<file path="src/rtl/lagarto_plic_target_arbiter.sv">
// Per-target PLIC arbiter: reduces the pending & enabled interrupt sources to
// the single highest-priority (priority, ID) pair through a binary comparison
// tree. The tree is either combinational with one output register, or it has
// a register after every level. EIP is raised when the winner beats the
// target threshold.
module lagarto_plic_target_arbiter #(
    parameter int NUM_SOURCES         = 31,
    parameter int PRIORITY_WIDTH      = 3,
    parameter int ID_WIDTH            = $clog2(NUM_SOURCES + 1),
    parameter int PIPELINED           = 0,
    parameter int TIE_BREAK_LOWEST_ID = 0
) (
    input  logic                                  clk_i,
    input  logic                                  rstn_i,
    input  logic [NUM_SOURCES-1:0]                pending_i,
    input  logic [NUM_SOURCES-1:0]                enable_i,
    input  logic [NUM_SOURCES*PRIORITY_WIDTH-1:0] priorities_i,
    input  logic [PRIORITY_WIDTH-1:0]             threshold_i,
    output logic [PRIORITY_WIDTH-1:0]             max_priority_o,
    output logic [ID_WIDTH-1:0]                   max_id_o,
    output logic                                  eip_o,
    output logic                                  valid_o
);

    // Tree geometry: DEPTH levels over 2^DEPTH leaves. Leaf 0 is the constant
    // NO_INTERRUPT entry, leaves above NUM_SOURCES are padding.
    localparam int LOG_SRC = $clog2(NUM_SOURCES + 1);
    localparam int DEPTH   = (LOG_SRC > 1) ? LOG_SRC : 1;
    localparam int NLEAF   = 1 << DEPTH;
    localparam int NINT    = NLEAF - 1;
    localparam int NNODE   = 2 * NLEAF - 1;
    localparam int LAT     = (PIPELINED != 0) ? DEPTH : 1;
    localparam int CNT_W   = $clog2(LAT + 1);

    typedef struct packed {
        logic [PRIORITY_WIDTH-1:0] prio;
        logic [ID_WIDTH-1:0]       id;
    } cand_t;

    // Two-candidate compare. A strictly higher priority wins; equal nonzero
    // priorities fall back to the ID tie-break. A zero-priority result is
    // always normalised to NO_INTERRUPT so ID 0 can never be beaten by a
    // stray ID carried with priority 0.
    function automatic cand_t merge(input cand_t a, input cand_t b);
        cand_t w;
        if (a.prio != b.prio) begin
            w = (a.prio > b.prio) ? a : b;
        end else if (TIE_BREAK_LOWEST_ID != 0) begin
            w = (a.id < b.id) ? a : b;
        end else begin
            w = (a.id > b.id) ? a : b;
        end
        if (w.prio == '0) begin
            w = '0;
        end
        return w;
    endfunction

    cand_t leaf    [NLEAF];
    cand_t node_d  [NINT];
    cand_t root;

    // Leaf qualification: a source competes only if pending, enabled and of
    // nonzero priority; everything else enters the tree as NO_INTERRUPT.
    always_comb begin
        for (int j = 0; j < NLEAF; j++) begin
            leaf[j] = '0;
        end
        for (int k = 1; k <= NUM_SOURCES; k++) begin
            if (pending_i[k-1] && enable_i[k-1] &&
                (priorities_i[(k-1)*PRIORITY_WIDTH +: PRIORITY_WIDTH] != '0)) begin
                leaf[k].prio = priorities_i[(k-1)*PRIORITY_WIDTH +: PRIORITY_WIDTH];
                leaf[k].id   = ID_WIDTH'(k);
            end
        end
    end

    // Heap layout: node i has children 2i+1 and 2i+2; leaves occupy heap
    // slots NINT .. NNODE-1 and the root is node 0.
    generate
        if (PIPELINED != 0) begin : g_pipe
            cand_t node_q [NINT];
            cand_t tap    [1:NNODE-1];

            // Every node compares the registered winners of its children.
            always_comb begin
                for (int j = 0; j < NLEAF; j++) begin
                    tap[NINT+j] = leaf[j];
                end
                for (int i = 1; i < NINT; i++) begin
                    tap[i] = node_q[i];
                end
                for (int i = 0; i < NINT; i++) begin
                    node_d[i] = merge(tap[2*i+1], tap[2*i+2]);
                end
            end

            // One register per tree node; in-flight winners are dropped on reset.
            always_ff @(posedge clk_i or negedge rstn_i) begin
                if (!rstn_i) begin
                    for (int i = 0; i < NINT; i++) begin
                        node_q[i] <= '0;
                    end
                end else begin
                    for (int i = 0; i < NINT; i++) begin
                        node_q[i] <= node_d[i];
                    end
                end
            end

            assign root = node_q[0];
        end else begin : g_comb
            cand_t tap [1:NNODE-1];
            cand_t root_q;

            // Resolve the whole tree in one pass, children before parents.
            always_comb begin
                for (int j = 0; j < NLEAF; j++) begin
                    tap[NINT+j] = leaf[j];
                end
                for (int i = NINT - 1; i >= 0; i--) begin
                    node_d[i] = merge(tap[2*i+1], tap[2*i+2]);
                    if (i > 0) begin
                        tap[i] = node_d[i];
                    end
                end
            end

            // Single output register holding the tree result.
            always_ff @(posedge clk_i or negedge rstn_i) begin
                if (!rstn_i) begin
                    root_q <= '0;
                end else begin
                    root_q <= node_d[0];
                end
            end

            assign root = root_q;
        end
    endgenerate

    logic [CNT_W-1:0] fill_q;
    logic [CNT_W-1:0] fill_d;

    // Fill counter saturates once the first sampled vector reaches the root.
    always_comb begin
        fill_d = fill_q;
        if (fill_q != CNT_W'(LAT)) begin
            fill_d = fill_q + CNT_W'(1);
        end
    end

    // Fill counter register.
    always_ff @(posedge clk_i or negedge rstn_i) begin
        if (!rstn_i) begin
            fill_q <= '0;
        end else begin
            fill_q <= fill_d;
        end
    end

    assign valid_o        = (fill_q == CNT_W'(LAT));
    assign max_priority_o = root.prio;
    assign max_id_o       = root.id;
    // Threshold is live so software sees masking take effect immediately.
    assign eip_o          = valid_o && (root.prio > threshold_i);

endmodule

</file>
<file path="config.mk">
export PLATFORM = asap7
export DESIGN_NAME = lagarto_plic_target_arbiter
export DESIGN_NICKNAME = d
export VERILOG_FILES = /design/src/rtl/lagarto_plic_target_arbiter.sv
export SDC_FILE = /design/constraint.sdc
export NUM_CORES = 1
export LEC_CHECK = 0
export ABC_AREA = 1
export BUFFER_PORTS_ARGS = -buffer_cell BUFx2_ASAP7_75t_R
export CELL_PAD_IN_SITES_DETAIL_PLACEMENT = 0
export CELL_PAD_IN_SITES_GLOBAL_PLACEMENT = 1
export CORE_MARGIN = 0.75
export CORE_UTILIZATION = 44
export CORNER = BC
export CTS_CLUSTER_SIZE = 12
export DETAILED_ROUTE_END_ITERATION = 12
export HOLD_SLACK_MARGIN = 8.0
export PLACE_DENSITY = 0.94
export SYNTH_ARGS = -nofsm -noshare
export SYNTH_HDL_FRONTEND = slang
export SYNTH_SLANG_ARGS = --single-unit
</file>
<file path="constraint.sdc">
# times in ps, capacitances in fF
create_clock -name clk_i -period 650 [get_ports clk_i]
set_clock_uncertainty 15 [all_clocks]
set_input_delay 65 -clock clk_i [delete_from_list [all_inputs] [get_ports clk_i]]
set_output_delay 65 -clock clk_i [all_outputs]
set_load 2 [all_outputs]
</file>
Word level (Yosys, flattened, before mapping)
Cells that the tools add are included.

operators by class
  magnitude comparators = 63
  add/sub/neg operators = 1
  mux-type cells = 156
  reductions and logical operators = 126
  equal/unequal tests = 30

operator list
  operator               count
  $mux W8                155
  $gt A5 B5 Y1           30
  $reduce_bool A3 Y1     32
  $gt A3 B3 Y1           31
  $logic_not A3 Y1       31
  $ne A3 B3 Y1           30
  $logic_and A1 B1 Y1    63
  $gt A1 B5 Y1 const A   1
  $gt A1 B3 Y1 const A   1
  $add A1 B1 Y1 const B  1
  $mux W1                1

storage, ports and cells
  flip-flop bits (word level) = 9
  output and inout port bits = 10
  word-level logic and storage cells = 379

Logic depth before layout (Yosys ltp)
Gate-level depths: netlist (run 1).

  depth after elaboration = 28
  mapped depth = 29
  gate-level depth less buffers = 28

Least setup slack after synthesis (run 1)
No wires, ideal clock.

  kind = in2reg
  start point = in pending_i[10]
  end point = reg g_comb.root_q (netlist bit max_id_o[0])
  path buffers = 1
  arrival time = 513.2 ps
  path slack = 106.9 ps
  data required time = 620.0 ps
  cell stages on the path = 28
  cells stage by stage = BUFx4f -> NAND2x2 -> NOR2x2 -> NAND2x1 -> NAND2x1 -> NAND3x2 -> INVx4 -> OAI21x1 -> AOI21x1 -> AOI21x1 -> OAI21x1 -> NOR2x1 -> NOR2x2 -> NAND2x1 -> OAI21x1 -> AOI21x1 -> NAND2x1 -> NAND2x2 -> OAI21x1 -> NAND2x2 -> OAI21x1 -> NOR2x1 -> INVx2 -> AOI21x1 -> AOI21x1 -> OAI21x1 -> NOR2x1 -> NOR2x1

RTL lines
  item                    RTL line  RTL
  start: declaration      15        input logic [NUM_SOURCES-1:0] pending_i,
  end signal: assignment  134       root_q <= node_d[0];
  end: declaration        114       cand_t root_q;

==> impl_metrics.prom, run 1 <==
# TYPE chip_impl_metric gauge
chip_impl_metric{name="vias",unit=""} 9741
chip_impl_info{name="critPathKind",value="in -> reg"} 1
chip_impl_metric{name="yosysWarningCount",unit=""} 1
chip_impl_metric{name="power.clock.fraction",unit="%"} 3.5
chip_impl_info{name="crit_slowest_cell",value="AOI21x1"} 1
chip_impl_metric{name="ys_types",unit=""} 37
chip_impl_metric{name="cts_sinks",unit=""} 9
chip_impl_metric{name="setup_viol",unit=""} 0
chip_impl_metric{name="finalSetupTns",unit="ps"} 0
chip_impl_metric{name="grt_start_max_net_pins",unit=""} 10
chip_impl_metric{name="numCtsBuffers",unit=""} 3
chip_impl_metric{name="drt-vias-per-instance",unit=""} 6.379
chip_impl_metric{name="final_min_period_over_clock_period",unit="%"} 85.93
chip_impl_metric{name="critical_path_peak_fanout",unit=""} 7
chip_impl_metric{name="yosys.area.top_type_share",unit="%"} 21.95
chip_impl_metric{name="fmaxAchievable",unit="MHz"} 1790
chip_impl_metric{name="cp_data_arrival_time",unit="ps"} 564
chip_impl_metric{name="cellPowerDensity",unit="mW/mm^2"} 4185
chip_impl_metric{name="finalWirelength",unit="um"} 2219
chip_impl_metric{name="synthArstFlopShare",unit="%"} 100.0
chip_impl_metric{name="cts_hold_repair.buffers",unit=""} 0
chip_impl_metric{name="dieArea",unit="sq um"} 329.3
chip_impl_metric{name="worst_slew_pin_slew",unit="ps"} 64.10
chip_impl_info{name="synth_area_leader_cell",value="NAND2x1"} 1
chip_impl_metric{name="ant_nets",unit=""} 0
chip_impl_metric{name="share_seq_of_total_power",unit="%"} 6.7
chip_impl_info{name="timing.critical_path.to_type",value="flop"} 1
chip_impl_metric{name="grt_pass1_vias",unit=""} 9522
chip_impl_metric{name="syn_area",unit="sq um"} 121.9
chip_impl_metric{name="area_growth",unit="%"} 12.20
chip_impl_info{name="critPathTopFamily",value="simple AND/OR/NAND/NOR gates"} 1
chip_impl_metric{name="dieHeight",unit="um"} 18.15
chip_impl_metric{name="grtUsageTotal",unit="%"} 8.253
chip_impl_info{name="cell_types_with_the_largest_area_share_after_synthesis",value="NAND2x1 (22%), NOR2x1 (15%), NAND3x1 (12%)"} 1
chip_impl_metric{name="fin_nets",unit=""} 1566
chip_impl_metric{name="final_max_slew_viol_count",unit=""} 0
chip_impl_metric{name="grt_first_pass_wirelength",unit="um"} 3834
chip_impl_info{name="clock_tree.root_cell",value="BUFx4"} 1
chip_impl_metric{name="drive_above_1_share",unit="%"} 20.00
chip_impl_metric{name="first_iter_violations",unit=""} 124
chip_impl_metric{name="drc_errors",unit=""} 0
chip_impl_metric{name="count_of_input_and_output_buffers",unit=""} 169
chip_impl_metric{name="p_total",unit="mW"} 0.5725
chip_impl_metric{name="worstPathBufferInverterCount",unit=""} 3
chip_impl_metric{name="irDropWorstVdd",unit="mV"} 2.021
chip_impl_metric{name="period_needed",unit="ps"} 558.6
chip_impl_metric{name="post-dp-hpwl",unit="um"} 2073
chip_impl_info{name="synth_flop_cell",value="DFFASRHQNx1"} 1
chip_impl_metric{name="initial_utilization",unit="%"} 44.52
chip_impl_info{name="hold_class",value="in -> async"} 1
chip_impl_info{name="synth.top_cells.by_count",value="NAND2x1 (306), NOR2x1 (209), INVx1 (183), AOI21x1 (124), OAI21x1 (94)"} 1
chip_impl_metric{name="power.switching_fraction",unit="%"} 60.16
chip_impl_metric{name="power_switching",unit="mW"} 0.3444
chip_impl_metric{name="finalHoldViolations",unit=""} 0
chip_impl_metric{name="chipWidth",unit="um"} 18.15
chip_impl_metric{name="leakagePower",unit="nW"} 86.18
chip_impl_metric{name="clkSlewWorstSetupHoldPaths",unit="ps"} 10
chip_impl_metric{name="area_inside_the_core_boundary",unit="sq um"} 273.9
chip_impl_metric{name="cts_resized",unit=""} 0
chip_impl_metric{name="floorplan.io_pins",unit=""} 170
chip_impl_metric{name="worst-endpoint-required",unit="ps"} 656
chip_impl_metric{name="number_of_standard_cells_after_synthesis",unit=""} 1244
chip_impl_info{name="startpoint_type",value="primary input"} 1
chip_impl_metric{name="power.internal",unit="mW"} 0.2280
chip_impl_metric{name="postLayoutCoreUtil",unit="%"} 49.95
chip_impl_info{name="timing.critical_path.mode_cell",value="OAI21x1"} 1
chip_impl_metric{name="htreeDepth",unit=""} 1
chip_impl_metric{name="wl_per_cell",unit="um"} 1.453
chip_impl_metric{name="maxCapViolations",unit=""} 0
chip_impl_metric{name="detail_route.first_pass.iterations",unit=""} 3
chip_impl_metric{name="max_slew_margin",unit="%"} 79.97
chip_impl_metric{name="diodes",unit=""} 0
chip_impl_metric{name="aggregate_global_routing_overflow",unit=""} 0
chip_impl_metric{name="postCtsSetupBuffers",unit=""} 0
chip_impl_metric{name="core.rowCount",unit=""} 61
chip_impl_metric{name="crit_path_max_incr_delay",unit="ps"} 27
chip_impl_info{name="outcome",value="completed"} 1
chip_impl_metric{name="ys_seq_area_share",unit="%"} 2.798
chip_impl_info{name="cts_tree",value="done"} 1
chip_impl_info{name="setup_repair_after_global_routing_missed_its_margin",value="false"} 1
chip_impl_metric{name="place_congestion",unit=""} 0.5544
chip_impl_metric{name="clock_path_buffers",unit=""} 2
chip_impl_metric{name="yosys_register_bits",unit=""} 9
chip_impl_metric{name="power_frac_comb",unit="%"} 89.8
chip_impl_info{name="synth.most_common_cell",value="NAND2x1"} 1
chip_impl_metric{name="syn-mean-instance-area",unit="sq um"} 0.09803
## routing by layer
metal	track usage, %	share of wire, %	routed length, um
M7	0	0	0
M6	0	0	0
M5	1.029	1.9	42
M4	1.529	6.8	151
M3	17.70	50	1107
M2	19.46	41	916
## per-stage QoR
step                      worst slack, ps  cells  cell area (sq um)  hold WS, ps
after floorplan                     106.9   1253              122.3        33.10
after global placement              70.80   1523              136.4        55.26
after detailed placement            59.91   1523              136.4        55.21
after CTS                           95.08   1527              136.8        12.96
after global routing                68.83   1527              136.8        14.33
final                               91.43   1527              136.8        13.59
## layout by cell type, fill, tap and decap left out, drive strengths merged
| master | count |
|---|---|
| XNOR2 | 6 |
| AOI211 | 3 |
| NOR3 | 5 |
| OR2 | 3 |
| AND5 | 2 |
| OR3 | 3 |
| AO221 | 1 |
| AOI21 | 124 |
| OAI21 | 94 |
| OR4 | 2 |
| AO32 | 5 |
| DFFASRHQN | 9 |
| TIEHI | 10 |
| INV | 191 |
| BUF | 173 |
| AND2 | 41 |
| AOI22 | 13 |
| XOR2 | 12 |
| OAI22 | 5 |
| NOR2 | 220 |
| AND3 | 38 |
| AO21 | 15 |
| NAND2 | 316 |
| OA21 | 7 |
| AND4 | 5 |
| NAND3 | 97 |
| OA211 | 5 |
## power by group through the flow
stage / Combinational, mW / Clock (mW) / Sequential (mW)
floorplan: 0.441 / 0 / 0.0377
global placement: 0.511 / 0 / 0.0387
detailed placement: 0.516 / 0 / 0.0390
CTS: 0.517 / 0.0202 / 0.0385
global route: 0.541 / 0.0210 / 0.0388
finish: 0.514 / 0.0200 / 0.0383
## kinds of logic after synthesis
group	count (synthesis)	share of synthesized area (%)
other cells	1	0.03587
compound gates	272	26.18
flops	9	2.798
simple gates	732	60.17
xor+xnor	18	2.367
buf+inv	212	8.441
## sequential cells by signal (all words and copies together) (netlist names)
name and flops:
max_id_o 5, max_priority_o 3, valid_o 1
## final cells by class
| cell class | instances | area, sq um |
|---|---|---|
| Sequential cell | 9 | 3.412 |
| Timing Repair Buffer | 169 | 12.32 |
| Fill cell | 1537 | 137.1 |
| Multi-Input combinational cell | 1022 | 108.2 |
| Tap cell | 122 | 3.558 |
| Tie cell | 10 | 0.4374 |
| Inverter | 191 | 8.515 |
| Clock buffer | 4 | 0.3791 |
## final timing paths
| kind | from | end | slack [ps] | depth (start not counted) |
|---|---|---|---|---|
| max | pending_i[9] | max_id_o[3] | 91 | 28 |
| min | rstn_i | max_id_o[2] | 14 | 1 |
| max in group asynchronous | rstn_i | max_id_o[4] | 597 | 1 |
| min in group clk_i | pending_i[8] | max_id_o[0] | 90 | 6 |
Note: power is estimated with default switching activity, not from simulation.
==> run 2: changes to the inputs <==
Settings changed: REMOVE_ABC_BUFFERS from default to 1.
==> impl_metrics.prom, run 2 (synthesis results as in run 1) <==
# TYPE chip_impl_metric gauge
chip_impl_info{name="outcome",value="completed"} 1
chip_impl_metric{name="worst_slew_pin_slew",unit="ps"} 64.81
chip_impl_metric{name="total_routed_wire_length_on_the_m2_layer",unit="um"} 888
chip_impl_metric{name="grtUsageTotal",unit="%"} 8.154
chip_impl_metric{name="numCtsBuffers",unit=""} 3
chip_impl_metric{name="wl_per_cell",unit="um"} 1.426
chip_impl_metric{name="postLayoutCoreUtil",unit="%"} 49.95
chip_impl_metric{name="post-dp-hpwl",unit="um"} 2029
chip_impl_metric{name="final.hold.worst_slack",unit="ps"} 12.65
chip_impl_metric{name="drt-vias-per-instance",unit=""} 6.424
chip_impl_metric{name="chipWidth",unit="um"} 18.15
chip_impl_metric{name="maxCapViolations",unit=""} 0
chip_impl_metric{name="grt_start_max_net_pins",unit=""} 10
chip_impl_metric{name="postCtsSetupBuffers",unit=""} 0
chip_impl_metric{name="m3_wirelength",unit="um"} 1074
chip_impl_info{name="startpoint_type",value="primary input"} 1
chip_impl_metric{name="floorplan.io_pins",unit=""} 170
chip_impl_info{name="cts_tree",value="done"} 1
chip_impl_info{name="top_signal_layer_used",value="M5"} 1
chip_impl_metric{name="drc_errors",unit=""} 0
chip_impl_metric{name="aggregate_global_routing_overflow",unit=""} 0
chip_impl_metric{name="clock_path_buffers",unit=""} 2
chip_impl_metric{name="worst-endpoint-required",unit="ps"} 656
chip_impl_info{name="clock_tree.root_cell",value="BUFx4"} 1
chip_impl_metric{name="fmaxAchievable",unit="MHz"} 1798
chip_impl_info{name="hold_class",value="in -> async"} 1
chip_impl_metric{name="area_growth",unit="%"} 12.20
chip_impl_metric{name="initial_utilization",unit="%"} 44.52
chip_impl_metric{name="finalHoldViolations",unit=""} 0
chip_impl_metric{name="m4_wirelength",unit="um"} 164
chip_impl_metric{name="dieArea",unit="sq um"} 329.3
chip_impl_metric{name="first_iter_violations",unit=""} 115
chip_impl_metric{name="cts_resized",unit=""} 0
chip_impl_metric{name="cts_sinks",unit=""} 9
chip_impl_metric{name="cp_data_arrival_time",unit="ps"} 562
chip_impl_info{name="setup_repair_after_global_routing_missed_its_margin",value="false"} 1
chip_impl_metric{name="grt_pass1_vias",unit=""} 9515
chip_impl_info{name="layout_commonest_cell",value="NAND2x1"} 1
chip_impl_metric{name="drive_above_1_share",unit="%"} 20.00
chip_impl_metric{name="max_ffs_per_register",unit=""} 5
chip_impl_metric{name="count_of_input_and_output_buffers",unit=""} 169
chip_impl_metric{name="dieHeight",unit="um"} 18.15
chip_impl_metric{name="critical_path_peak_fanout",unit=""} 7
chip_impl_metric{name="final_max_slew_viol_count",unit=""} 0
chip_impl_metric{name="final_min_period_over_clock_period",unit="%"} 85.58
chip_impl_metric{name="fin_nets",unit=""} 1566
chip_impl_info{name="timing.critical_path.to_type",value="flop"} 1
chip_impl_metric{name="max_slew_margin",unit="%"} 79.75
chip_impl_metric{name="nFillCells",unit=""} 1536
chip_impl_metric{name="period_needed",unit="ps"} 556.3
chip_impl_metric{name="detail_route.first_pass.iterations",unit=""} 4
chip_impl_metric{name="place_congestion",unit=""} 0.5579
chip_impl_metric{name="diodes",unit=""} 0
chip_impl_metric{name="irDropWorstVdd",unit="mV"} 2.088
chip_impl_metric{name="finalWirelength",unit="um"} 2177
chip_impl_metric{name="vias",unit=""} 9809
chip_impl_metric{name="cellPowerDensity",unit="mW/mm^2"} 4189
chip_impl_metric{name="area_inside_the_core_boundary",unit="sq um"} 273.9
chip_impl_metric{name="leakagePower",unit="nW"} 86.18
chip_impl_metric{name="finalSetupTns",unit="ps"} 0
chip_impl_metric{name="ant_nets",unit=""} 0
chip_impl_metric{name="htreeDepth",unit=""} 1
chip_impl_metric{name="clkSlewWorstSetupHoldPaths",unit="ps"} 10
chip_impl_metric{name="setup_viol",unit=""} 0
chip_impl_metric{name="core.rowCount",unit=""} 61
chip_impl_info{name="critPathKind",value="in -> reg"} 1
chip_impl_metric{name="grt_first_pass_wirelength",unit="um"} 3798
chip_impl_info{name="final_cell_mix",value="NAND2x1 (306), NOR2x1 (209), INVx1 (183), BUFx2 (170), AOI21x1 (124)"} 1
chip_impl_metric{name="cts_hold_repair.buffers",unit=""} 0
run 2: cell counts in the layout (fill, tap and decap cells not counted):
Identical to the previous run, type by type.
run 2: layout make-up:
| type | count | area, sq um | share of cell area (%) |
|---|---|---|---|
| timing repair buffer | 169 | 12.32 | 9.005 |
| tap | 122 | 3.558 | 2.600 |
| multi-input combinational | 1022 | 108.2 | 79.08 |
| tie | 10 | 0.4374 | 0.3197 |
| clock buffer | 4 | 0.3791 | 0.2771 |
| sequential | 9 | 3.412 | 2.494 |
| inverter | 191 | 8.515 | 6.223 |
run 2: per-layer routing:
layer  vias up  track usage, %
M7           -               0
M3         360           17.06
M2        5074           19.66
M5           0           1.180
M1        4299               -
M6           0               0
M4          76           1.445
run 2: worst max path at each step:
stage / start / end / slack, ps / cells after the start
3_3_place_gp: pending_i[25] / max_id_o[4] / 69 / 27
2_1_floorplan: pending_i[14] / max_id_o[0] / 115 / 27
4_1_cts: pending_i[9] / max_id_o[1] / 96 / 28
6_report: pending_i[9] / max_id_o[1] / 94 / 28
3_5_place_dp: pending_i[9] / max_id_o[1] / 60 / 28
5_1_grt: pending_i[9] / max_id_o[0] / 69 / 28
run 2: worst max-delay path, cell delays in order:
cell	delay, ps
BUFx2	19
NAND2x2	14
NOR2x1	19
NAND2x1	19
NAND2x1	14
NAND3x2	24
INVx4	12
OAI21x1	18
AOI21x1	16
AOI21x1	28
OAI21x1	23
NOR2x1	17
NOR2x2	15
NAND2x1	12
OAI21x1	12
AOI21x1	26
NAND2x1	15
NAND2x2	18
OAI21x1	12
NAND2x2	15
OAI21x1	26
NOR2x1	21
INVx2	10
AOI21x1	11
AOI21x1	24
OAI21x1	26
NOR2x1	14
NOR2x1	9
run 2: through the flow:
stage / setup WS, ps / total power [mW] / instance area (sq um) / cells
final: 93.70 / 0.5731 / 136.8 / 1527
after global routing: 68.73 / 0.6018 / 136.8 / 1527
after CTS: 96.13 / 0.5758 / 136.8 / 1527
after detailed placement: 60.29 / 0.5551 / 136.4 / 1523
after global placement: 69.28 / 0.5506 / 136.4 / 1523
after floorplan: 115.3 / 0.4699 / 120.6 / 1232
run 2: report_power, final:
part	switching (mW)	leakage [nW]	internal (mW)
clock	0.00722	0.272	0.0129
sequential	0.00447	1.07	0.0337
combinational	0.333	84.8	0.181
==> run 3: changes to the inputs <==
Settings changed: PLACE_DENSITY 0.94 to default, PLACE_DENSITY_LB_ADDON from default to 0.1.
==> impl_metrics.prom, run 3 (synthesis results as in run 1) <==
# TYPE chip_impl_metric gauge
chip_impl_metric{name="numCtsBuffers",unit=""} 3
chip_impl_metric{name="clock_path_buffers",unit=""} 2
chip_impl_metric{name="diodes",unit=""} 0
chip_impl_metric{name="worst-endpoint-required",unit="ps"} 656
chip_impl_metric{name="critical_path_peak_fanout",unit=""} 7
chip_impl_info{name="layout_commonest_cell",value="NAND2x1"} 1
chip_impl_metric{name="grt_first_pass_wirelength",unit="um"} 3866
chip_impl_metric{name="p_total",unit="mW"} 0.5724
chip_impl_metric{name="aggregate_global_routing_overflow",unit=""} 0
chip_impl_metric{name="maxCapViolations",unit=""} 0
chip_impl_metric{name="pre_cts_ws",unit="ps"} 57.99
chip_impl_metric{name="fin_nets",unit=""} 1566
chip_impl_metric{name="final_max_slew_viol_count",unit=""} 0
chip_impl_metric{name="final_min_period_over_clock_period",unit="%"} 85.84
chip_impl_metric{name="first_iter_violations",unit=""} 92
chip_impl_info{name="startpoint_type",value="primary input"} 1
chip_impl_metric{name="leakagePower",unit="nW"} 86.18
chip_impl_metric{name="drive_above_1_share",unit="%"} 20.00
chip_impl_info{name="timing.critical_path.to_type",value="flop"} 1
chip_impl_metric{name="place_congestion",unit=""} 0.5646
chip_impl_metric{name="fmaxAchievable",unit="MHz"} 1792
chip_impl_metric{name="wl_per_cell",unit="um"} 1.445
chip_impl_metric{name="postLayoutCoreUtil",unit="%"} 49.95
chip_impl_metric{name="drc_errors",unit=""} 0
chip_impl_info{name="cts_tree",value="done"} 1
chip_impl_metric{name="drt-vias-per-instance",unit=""} 6.320
chip_impl_info{name="setup_repair_after_global_routing_missed_its_margin",value="false"} 1
chip_impl_metric{name="cts_resized",unit=""} 0
chip_impl_metric{name="grt_pass1_vias",unit=""} 9613
chip_impl_metric{name="finalWirelength",unit="um"} 2207
chip_impl_metric{name="area_growth",unit="%"} 12.20
chip_impl_metric{name="count_of_input_and_output_buffers",unit=""} 169
chip_impl_metric{name="postCtsSetupBuffers",unit=""} 0
chip_impl_metric{name="finish.instance_area",unit="sq um"} 136.8
chip_impl_metric{name="period_needed",unit="ps"} 557.9
chip_impl_metric{name="cts_sinks",unit=""} 9
chip_impl_metric{name="detail_route.first_pass.iterations",unit=""} 2
chip_impl_metric{name="post-dp-hpwl",unit="um"} 2048
chip_impl_metric{name="nFillCells",unit=""} 1644
chip_impl_metric{name="cts_hold_repair.buffers",unit=""} 0
chip_impl_info{name="outcome",value="completed"} 1
chip_impl_metric{name="irDropWorstVdd",unit="mV"} 1.541
chip_impl_info{name="critPathKind",value="in -> reg"} 1
chip_impl_info{name="crit_slowest_cell",value="AOI21x1"} 1
chip_impl_metric{name="core.rowCount",unit=""} 61
chip_impl_metric{name="initial_utilization",unit="%"} 44.52
chip_impl_metric{name="cellPowerDensity",unit="mW/mm^2"} 4184
chip_impl_metric{name="cp_data_arrival_time",unit="ps"} 564
chip_impl_metric{name="worst_slew_pin_slew",unit="ps"} 65.06
chip_impl_metric{name="setup_viol",unit=""} 0
chip_impl_metric{name="ant_nets",unit=""} 0
chip_impl_metric{name="final.hold.worst_slack",unit="ps"} 14.08
chip_impl_metric{name="max_ffs_per_register",unit=""} 5
chip_impl_metric{name="htreeDepth",unit=""} 1
chip_impl_info{name="hold_class",value="in -> async"} 1
chip_impl_metric{name="grt_start_max_net_pins",unit=""} 10
chip_impl_metric{name="worst_slack",unit="ps"} 92.06
chip_impl_metric{name="crit_path_max_incr_delay",unit="ps"} 27
chip_impl_metric{name="chipWidth",unit="um"} 18.15
chip_impl_metric{name="dieHeight",unit="um"} 18.15
chip_impl_metric{name="finalHoldViolations",unit=""} 0
chip_impl_metric{name="floorplan.io_pins",unit=""} 170
chip_impl_metric{name="number_of_non_filler_instances_in_the_completed_layout",unit=""} 1527
chip_impl_info{name="timing.critical_path.mode_cell",value="OAI21x1"} 1
chip_impl_info{name="final_cell_mix",value="NAND2x1 (306), NOR2x1 (209), INVx1 (183), BUFx2 (170), AOI21x1 (124)"} 1
chip_impl_metric{name="area_inside_the_core_boundary",unit="sq um"} 273.9
chip_impl_metric{name="finalSetupTns",unit="ps"} 0
chip_impl_metric{name="max_slew_margin",unit="%"} 79.67
chip_impl_metric{name="place_inst",unit=""} 1523
chip_impl_metric{name="dpl-instance-area",unit="sq um"} 136.4
chip_impl_metric{name="clkSlewWorstSetupHoldPaths",unit="ps"} 10
chip_impl_metric{name="grtUsageTotal",unit="%"} 8.302
chip_impl_info{name="clock_tree.root_cell",value="BUFx4"} 1
chip_impl_metric{name="vias",unit=""} 9651
chip_impl_metric{name="dieArea",unit="sq um"} 329.3
[run 3: cell counts in the layout (fill, tap and decap cells not counted)]
No cell type changed its count.
[run 3: worst max path at each step]
stage / startpoint / slack [ps] / end / cells past startpoint
2_1_floorplan: pending_i[14] / 115 / max_id_o[0] / 27
3_3_place_gp: pending_i[25] / 63 / max_id_o[4] / 27
3_5_place_dp: pending_i[25] / 58 / max_id_o[4] / 27
4_1_cts: pending_i[25] / 94 / max_id_o[4] / 27
5_1_grt: pending_i[25] / 62 / max_id_o[4] / 28
6_report: pending_i[9] / 92 / max_id_o[0] / 28
[run 3: cell type report]
class,count,area (sq um),area share [%]
Tap cell,122,3.558,2.600
Timing Repair Buffer,169,12.32,9.005
Tie cell,10,0.4374,0.3197
Multi-Input combinational cell,1022,108.2,79.08
Sequential cell,9,3.412,2.494
Inverter,191,8.515,6.223
Clock buffer,4,0.3791,0.2771
[run 3: critical path: cells and delay by family]
family	cells	cell delay, ps
compound gates	11	222
simple gates	14	224
buf+inv	3	41
[run 3: layer usage]
metal	global-route usage, %	up-vias	wire length, um
M1	-	4299	-
M6	0	0	0
M2	18.78	4950	881
M5	1.393	0	76
M4	0.6863	116	70
M3	18.88	286	1178
M7	0	-	0
[run 3: report_power, final]
part           leakage [nW]  switching, mW  total [mW]  internal, mW
combinational          84.8          0.333       0.514         0.181
sequential             1.07        0.00472      0.0384        0.0337
clock                 0.272        0.00697      0.0199        0.0129
total                  86.2          0.344       0.572         0.228
